--- config.mk ---
export PLATFORM = asap7
export DESIGN_NAME = i2c_reg_target
export DESIGN_NICKNAME = d
export VERILOG_FILES = /design/src/rtl/i2c_reg_target.sv
export SDC_FILE = /design/constraint.sdc
export NUM_CORES = 1
export LEC_CHECK = 0
export BUFFER_PORTS_ARGS = -buffer_cell BUFx2_ASAP7_75t_R
export CAP_MARGIN = 20
export CORE_MARGIN = 1
export CORE_UTILIZATION = 55
export CORNER = TC
export CTS_BUF_LIST = BUFx8_ASAP7_75t_R
export DETAILED_ROUTE_END_ITERATION = 16
export PLACE_DENSITY = 0.84
export SYNTH_ARGS = -nofsm -noshare
export SYNTH_HDL_FRONTEND = slang
export SYNTH_SLANG_ARGS = --single-unit
--- constraint.sdc ---
# times in ps, capacitances in fF
create_clock -name clk -period 911 [get_ports clk]
set_clock_uncertainty 20 [all_clocks]
set_input_delay 182.2 -clock clk [delete_from_list [all_inputs] [get_ports clk]]
set_output_delay 182.2 -clock clk [all_outputs]
set_load 0.5 [all_outputs]
--- src/rtl/i2c_reg_target.sv ---
// i2c_reg_target: I2C target exposing NUM_REGS byte registers behind a persistent register pointer
module i2c_reg_target #(
  parameter logic [6:0] ADDRESS     = 7'h4A,
  parameter int         NUM_REGS    = 4,
  parameter int         SYNC_STAGES = 2,
  parameter bit         AUTO_INC    = 1'b1
) (
  input  logic                        clk,
  input  logic                        reset,
  input  logic                        scl_i,
  output logic                        scl_o,
  input  logic                        sda_i,
  output logic                        sda_o,
  output logic [NUM_REGS*8-1:0]       regs_o,
  output logic                        wr_strobe,
  output logic [$clog2(NUM_REGS)-1:0] wr_index
);
  localparam int IW = $clog2(NUM_REGS);
  typedef enum logic [3:0] {IDLE, ADDR, ADDR_ACK, PTR, PTR_ACK, WR, WR_ACK, RD, RD_ACK, IGNORE} state_t;
  state_t r_state, w_state_n;
  logic [SYNC_STAGES-1:0] r_scl_sync, r_sda_sync;
  logic r_scl_d, r_sda_d;
  logic w_scl, w_sda, w_scl_rise, w_scl_fall, w_start, w_stop;
  logic [3:0] r_bitcnt, w_bitcnt_n;
  logic [7:0] r_shift, w_shift_n, w_byte, w_rd_byte;
  logic [IW-1:0] r_ptr, w_ptr_n, w_ptr_inc, w_ptr_adv;
  logic r_sda, w_sda_n, r_rw, w_rw_n, w_we, w_ptr_ok;
  logic [NUM_REGS-1:0][7:0] r_regs;
  logic r_wr_strobe;
  logic [IW-1:0] r_wr_index;

  assign w_scl      = r_scl_sync[SYNC_STAGES-1];
  assign w_sda      = r_sda_sync[SYNC_STAGES-1];
  assign w_scl_rise = w_scl & ~r_scl_d;
  assign w_scl_fall = ~w_scl & r_scl_d;
  assign w_start    = w_scl & r_scl_d & r_sda_d & ~w_sda;
  assign w_stop     = w_scl & r_scl_d & ~r_sda_d & w_sda;
  assign w_byte     = {r_shift[6:0], w_sda};
  assign w_rd_byte  = r_regs[r_ptr];
  assign w_ptr_inc  = (r_ptr == IW'(NUM_REGS - 1)) ? '0 : r_ptr + IW'(1);
  assign w_ptr_adv  = AUTO_INC ? w_ptr_inc : r_ptr;
  assign w_ptr_ok   = {24'd0, w_byte} < NUM_REGS;
  assign scl_o      = 1'b0;
  assign sda_o      = r_sda;
  assign regs_o     = r_regs;
  assign wr_strobe  = r_wr_strobe;
  assign wr_index   = r_wr_index;

  // Bring the bus lines into the clk domain; flops reset to the idle-high bus level
  always_ff @(posedge clk or negedge reset)
    if (!reset) begin
      r_scl_sync <= '1;
      r_sda_sync <= '1;
      r_scl_d    <= 1'b1;
      r_sda_d    <= 1'b1;
    end else begin
      r_scl_sync <= {r_scl_sync[SYNC_STAGES-2:0], scl_i};
      r_sda_sync <= {r_sda_sync[SYNC_STAGES-2:0], sda_i};
      r_scl_d    <= w_scl;
      r_sda_d    <= w_sda;
    end

  // Protocol state, bit counter, shift register, pointer and SDA drive
  always_ff @(posedge clk or negedge reset)
    if (!reset) begin
      r_state  <= IDLE;
      r_bitcnt <= '0;
      r_shift  <= '0;
      r_ptr    <= '0;
      r_sda    <= 1'b0;
      r_rw     <= 1'b0;
    end else begin
      r_state  <= w_state_n;
      r_bitcnt <= w_bitcnt_n;
      r_shift  <= w_shift_n;
      r_ptr    <= w_ptr_n;
      r_sda    <= w_sda_n;
      r_rw     <= w_rw_n;
    end

  // Register file write port with a one-clk strobe per written byte
  always_ff @(posedge clk or negedge reset)
    if (!reset) begin
      r_regs      <= '0;
      r_wr_strobe <= 1'b0;
      r_wr_index  <= '0;
    end else begin
      r_wr_strobe <= w_we;
      if (w_we) begin
        r_regs[r_ptr] <= w_byte;
        r_wr_index    <= r_ptr;
      end
    end

  // Next-state decode: bits sampled on SCL rise, SDA drive changed on SCL fall
  always_comb begin
    w_state_n  = r_state;
    w_bitcnt_n = r_bitcnt;
    w_shift_n  = r_shift;
    w_ptr_n    = r_ptr;
    w_sda_n    = r_sda;
    w_rw_n     = r_rw;
    w_we       = 1'b0;
    if (w_start) begin
      w_state_n  = ADDR;
      w_bitcnt_n = '0;
      w_sda_n    = 1'b0;
    end else if (w_stop) begin
      w_state_n = IDLE;
      w_sda_n   = 1'b0;
    end else begin
      case (r_state)
        ADDR, PTR, WR: if (w_scl_rise) begin
          w_shift_n  = w_byte;
          w_bitcnt_n = r_bitcnt + 4'd1;
          if (r_bitcnt == 4'd7) begin
            w_bitcnt_n = '0;
            if (r_state == ADDR) begin
              w_rw_n    = w_sda;
              w_state_n = (w_byte[7:1] == ADDRESS) ? ADDR_ACK : IGNORE;
            end else if (r_state == PTR) begin
              w_state_n = w_ptr_ok ? PTR_ACK : IGNORE;
              w_ptr_n   = w_ptr_ok ? w_byte[IW-1:0] : r_ptr;
            end else begin
              w_we      = 1'b1;
              w_ptr_n   = w_ptr_adv;
              w_state_n = WR_ACK;
            end
          end
        end
        ADDR_ACK, PTR_ACK, WR_ACK: if (w_scl_fall) begin
          w_sda_n = ~r_sda;
          if (r_sda) begin
            w_state_n = (r_state != ADDR_ACK) ? WR : (r_rw ? RD : PTR);
            if (r_state == ADDR_ACK && r_rw) begin
              w_shift_n = w_rd_byte;
              w_sda_n   = ~w_rd_byte[7];
            end
          end
        end
        RD: if (w_scl_rise) w_bitcnt_n = r_bitcnt + 4'd1;
        else if (w_scl_fall) begin
          if (r_bitcnt == 4'd8) begin
            w_state_n  = RD_ACK;
            w_sda_n    = 1'b0;
            w_bitcnt_n = '0;
          end else begin
            w_shift_n = {r_shift[6:0], 1'b0};
            w_sda_n   = ~r_shift[6];
          end
        end
        RD_ACK: if (w_scl_rise && r_bitcnt == 4'd0) begin
          w_state_n  = w_sda ? IGNORE : RD_ACK;
          w_ptr_n    = w_sda ? r_ptr : w_ptr_adv;
          w_bitcnt_n = 4'd1;
        end else if (w_scl_fall && r_bitcnt == 4'd1) begin
          w_state_n  = RD;
          w_bitcnt_n = '0;
          w_shift_n  = w_rd_byte;
          w_sda_n    = ~w_rd_byte[7];
        end
        default: ;
      endcase
    end
  end
endmodule

# ---- Word level (Yosys, flattened, before mapping)
# Index checks and enable logic that the tools add are counted.
# Widths: inputs -> output; s select.
dict set report word_totals {
  wordCells 169
  in_bits 4
  output_inout_bits 37
  reg_bits 60
}
dict set report op_classes {
  n_eq_ne 43
  muxes 71
  n_lt_le_gt_ge 3
  bitwise 16
  add_sub_neg 2
  reduce_logical 18
}
# operator count
set op_table {}
lappend op_table {{$mux 4} 24}
lappend op_table {{$mux 7} 9}
lappend op_table {{$ne 4x4->1 const B} 12}
lappend op_table {{$bwmux 32} 1}
lappend op_table {{$ne 2x2->1 const B} 14}
lappend op_table {{$pmux 7 s4} 1}
lappend op_table {{$eq 4x3->1 const B} 5}
lappend op_table {{$mux 1} 18}
lappend op_table {{$reduce_and 6->1} 3}
lappend op_table {{$reduce_and 9->1} 2}
lappend op_table {{$bmux 8 s2} 1}
lappend op_table {{$demux 8 s2} 1}
lappend op_table {{$mux 2} 8}
lappend op_table {{$mux 8} 2}
lappend op_table {{$pmux 4 s4} 1}
lappend op_table {{$pmux 4 s3} 1}
lappend op_table {{$reduce_and 12->1} 1}
lappend op_table {{$not 1->1} 9}
lappend op_table {{$eq 4x1->1 const B} 2}
lappend op_table {{$eq 4x2->1 const B} 2}
lappend op_table {{$eq 4x4->1 const B} 2}
lappend op_table {{$lt 8x3->1 const B} 1}
lappend op_table {{$reduce_bool 4->1} 2}
lappend op_table {{$and 1x1->1} 7}
lappend op_table {{18 further kinds} 24}

# ---- Depth between registers and ports, before layout
dict set report logic_depth {
  word_depth 9
  depth_mapped 10
  mapped_depth_nobuf 7
}

# ---- Least setup slack after synthesis
# OpenSTA, ideal clock, no wires.
dict set report synth_path {
  path_kind {reg-to-reg}
  startpoint {register r_bitcnt[2]}
  endpoint {register r_regs, in the netlist regs_o[23]}
  t_arrival_ps 320.7
  required_ps 872.2
  period_less_slack_ps 359.5
  slack_ps 551.5
  path_stages_with_launch 10
  n_path_buf 3
  cell_sequence {DFFASRHQNx1 BUFx6f OR3x1 OR4x1 OR4x2 OR3x1 BUFx6f BUFx12f NAND2x1 OA21x2}
}
dict set report synth_via {
  elab_chain_cells 6
}
# element line_no
set synth_lines {}
lappend synth_lines {{start, declared} 24} ;# logic [3:0] r_bitcnt, w_bitcnt_n;
lappend synth_lines {{start signal, assigned} 74} ;# r_bitcnt <= w_bitcnt_n;
lappend synth_lines {{$eq 4x3->1} 116} ;# if (r_bitcnt == 4'd7) begin
lappend synth_lines {{$mux 1} 116}
lappend synth_lines {{$mux 1} 113} ;# ADDR, PTR, WR: if (w_scl_rise) begin
lappend synth_lines {{$mux 1} 112} ;# case (r_state)
lappend synth_lines {{$mux 1} 108} ;# end else if (w_stop) begin
lappend synth_lines {{$mux 1} 104} ;# if (w_start) begin
lappend synth_lines {{end signal, assigned by index} 90} ;# r_regs[r_ptr] <= w_byte;
lappend synth_lines {{end, declared} 28} ;# logic [NUM_REGS-1:0][7:0] r_regs;
# Every way passes these cells.
# A chain may end at the register's enable or synchronous reset.

# ---- Worst setup path in the final report
dict set report layout_path {
  startpoint {register r_ptr[0]}
  endpoint {register r_regs, in the netlist regs_o[20]}
}
dict set report layout_via {
  elab_chain_cells 5
  elab_cells_between_ends 6
  classes_between {order compare: 2; mux: 3; reduce/logical: 1}
}
# element line_no
set layout_lines {}
lappend layout_lines {{start, declared} 26} ;# logic [IW-1:0] r_ptr, w_ptr_n, w_ptr_inc, w_ptr_adv;
lappend layout_lines {{start signal, assigned} 76} ;# r_ptr <= w_ptr_n;
lappend layout_lines {{$lt 2x3->1 (not written as such) / $ge 2x1->1 (equally long branches)} 90}
lappend layout_lines {{$logic_and 1x1->1 (not written as such)} 90}
lappend layout_lines {{$mux 8 (not written as such)} 90}
lappend layout_lines {{$demux 8 s2 *} 90}
lappend layout_lines {{$bwmux 32 *} 90}
# Mark *: on every way between the ends. The rest lies on a longest branch, timed or not.

==> flow_summary.toml <==
[floorplanning]
fp.coreArea_sq_um = 95.53
ios = 41
chipWidth_um = 11.87
row_count = 36
floorplan.initialDensity_pct = 56.11
die_area_sq_um = 140.9
die_height_um = 11.87

[clocking]
cts-root-buf = "BUFx8"
cts_buffers = 9
cts_resized = 0
clock_latency_ps = 54
clkSinkCount = 60
htree_levels = 3
hold_buffers = 0
clockBufferDepth = 2
tritoncts = "built"
cts_post_setup_buffers_inserted = 0
clk_pin_slew_ps = 14

[worst_hold_path]
whs_path_depth = 1
hold_class = "reg -> reg"
hold_end = "r_sda_sync[1]"
hp-start = "r_sda_sync[0]"

[placed_design]
io_buffers = 39
gp_congestion = 0.6230
placed_area_sq_um = 57.91
place_inst = 542
post-place-ws_ps = 483.7
place_hpwl_um = 762.6

[grt]
grt_first_pass_wirelength_um = 1673
grt_usage_pct = 9.464
gr-total-overflow = 0
grt_max_degree = 61
first_global_vias = 3456

[flow_run]
drv_cap = 0

[setup_path]
reg2reg_depth = 4
worstReg2RegStart = "r_ptr[0]"
crit_type = "reg -> reg"
path_cells = "INVx1 -> OR3x1 -> NAND2x1 -> OA21x2"
end_kind = "flop"
path_max_fanout = 30
rrSetupSlack_ps = 481
critPathLaunchType = "flop"
critPathMaxStageDelay_ps = 153
crit_required_ps = 926
r2r-end = "regs_o[20]"
cp.arrival_ps = 446
slowest_stage = "DFFASRHQNx1"

[timing]
fin_ws_ps = 480.7
period_minus_slack_ps = 430.3
worst_pin_slew_ps = 225.7
slew_headroom_pct = 29.47
setup_viol = 0
finalHoldViolations = 0
finalMaxSlewViolations = 0
fin_hold_ws_ps = 25.28
tns_ps = 0
grt_setup_unrepaired = "no"
fmax_ghz = 2.324
final.period_utilization_pct = 47.24

[final_layout]
multi_input_area_sq_um = 24.38
finalCoreUtilization_pct = 62.96
final_cells = 558
nFillCells = 533
final_layout_size_suffix_gt1_share_pct = 28.19
finalInstanceArea_sq_um = 60.14
layout.nets = 485
syn2layout_area_growth_pct = 12.21
num_antenna_cells = 0
seqCellArea_sq_um = 22.74

[routing]
antenna_left = 0
vias = 4032
drc = 0
drt-total-wl_um = 1050
drt_iter0_drc = 168
firstDrtPassIters = 4
vias_per_cell = 7.226
post_drt_wl_per_cell_um = 1.882

[status]
outcome = "finished clean"

[synthesis]
netlist.area_leader.share_pct = 42.44
synth_area_sq_um = 53.60
avgSynthCellArea_sq_um = 0.1347
netlist_instances = 398
yosys_register_bits = 60
yosysUniqueCellTypes = 35
ys_seq_area_share_pct = 42.44
yosysTopAreaCell = "DFFASRHQNx1"
synth.area.top_cells = "DFFASRHQNx1 (42%), NAND2x1 (9.8%), OA21x2 (7.8%), INVx1 (5.5%), AO21x1 (4.2%)"
yosys_warnings = 1

[power_and_ir_drop]
p_leak_nw = 43.64
powerDensity_nw_per_um2 = 5575
finalPower_uw = 335.3
vdd_ir_drop_max_v = 0.001800
[cell usage after synthesis]
cell	instances
OR4x2	1
BUFx12f	4
OR4x1	11
OR3x1	8
AOI21x1	3
AND4x1	2
INVx2	1
BUFx6f	7
AO32x1	5
OA22x2	1
BUFx2	12
BUFx3	4
AO22x1	2
INVx5	1
NAND3x1	3
AO221x1	5
OR2x2	2
INVx1	67
AO222x2	1
NOR2x1	5
AO21x1	26
TIELOx1	1
XNOR2x2	1
OA211x2	19
DFFASRHQNx1	60
AND2x2	14
AND5x1	3
OR5x1	3
AND3x1	14
OA21x2	41
NAND2x1	60
OAI21x1	2
AOI221x1	1
TIEHIx1	1
AOI211x1	7
[worst max path at each step]
stage / from / endpoint / slack (ps)
CTS: r_ptr[0] / regs_o[20] / 486
detailed placement: r_ptr[0] / regs_o[20] / 484
global placement: r_ptr[0] / regs_o[23] / 496
floorplan: r_bitcnt[2] / regs_o[23] / 551
global route: r_ptr[0] / regs_o[20] / 468
finish: r_ptr[0] / regs_o[20] / 481
[power by group]
group / total [mW] / switching (mW) / internal, mW
Combinational: 0.156 / 0.0774 / 0.0782
Sequential: 0.108 / 0.0313 / 0.0765
Clock: 0.0719 / 0.0319 / 0.0399
[per-layer routing]
| layer | track usage (%) | wire length (um) | vias up | part of all wire, % |
|---|---|---|---|---|
| M4 | 2.588 | 143 | 47 | 14 |
| M6 | 0 | 0 | 0 | 0 |
| M5 | 3.102 | 33 | 2 | 3.1 |
| M2 | 23.15 | 376 | 2136 | 36 |
| M1 | - | - | 1442 | - |
| M3 | 17.85 | 496 | 405 | 47 |
| M7 | 0 | 0 | - | 0 |
[cell type report]
type                    count  share of cell area, %
inverters                  69                  5.139
well taps                  72                  3.491
clock buffers              10                  2.909
clock inverters             6                 0.8000
repair buffers             40                  4.873
tie cells                  61                  4.436
multi-input cells         240                  40.53
flip-flops and latches     60                  37.82
[registers in the layout, summed over array words and instances (netlist names), 2 cells and up]
| signal | cells |
|---|---|
| r_shift | 7 |
| r_bitcnt | 4 |
| r_ptr | 2 |
| regs_o | 32 |
| r_sda_sync | 2 |
| r_scl_sync | 2 |
| wr_index | 2 |
| r_state | 4 |
[layout by cell type, fill, tap and decap left out, types with 2 or more instances in the layout]
cell / count
INVx1: 68
NAND2x1: 60
DFFASRHQNx1: 60
TIEHIx1: 60
OA21x2: 41
BUFx2: 39
AO21x1: 26
OA211x2: 19
AND3x1: 14
AND2x2: 14
OR4x1: 11
BUFx8: 10
OR3x1: 8
AOI211x1: 7
NOR2x1: 5
AO221x1: 5
AO32x1: 5
AOI21x1: 3
OR5x1: 3
AND5x1: 3
NAND3x1: 3
INVx4: 3
INVx5: 2
AND4x1: 2
OR2x2: 2
AO22x1: 2
OAI21x1: 2
[cell families (layout without fill, tap and decap cells)]
logic type,after synthesis,count (layout),share of synthesized area (%)
AOI/OAI and AO/OA,113,113,23.48
and+or+nand+nor,126,126,21.71
buffers and inverters,96,125,11.92
DFF,60,60,42.44
xor gates and xnor gates,1,1,0.2992
other,2,61,0.1632
[worst max-delay path: cells and delay by family (launching register included)]
kind	cells	cell delay, ps
AOI/OAI and AO/OA	1	25
buffers and inverters	1	86
DFF	1	153
and+or+nand+nor	2	125
(Power assumes the default switching activity.)
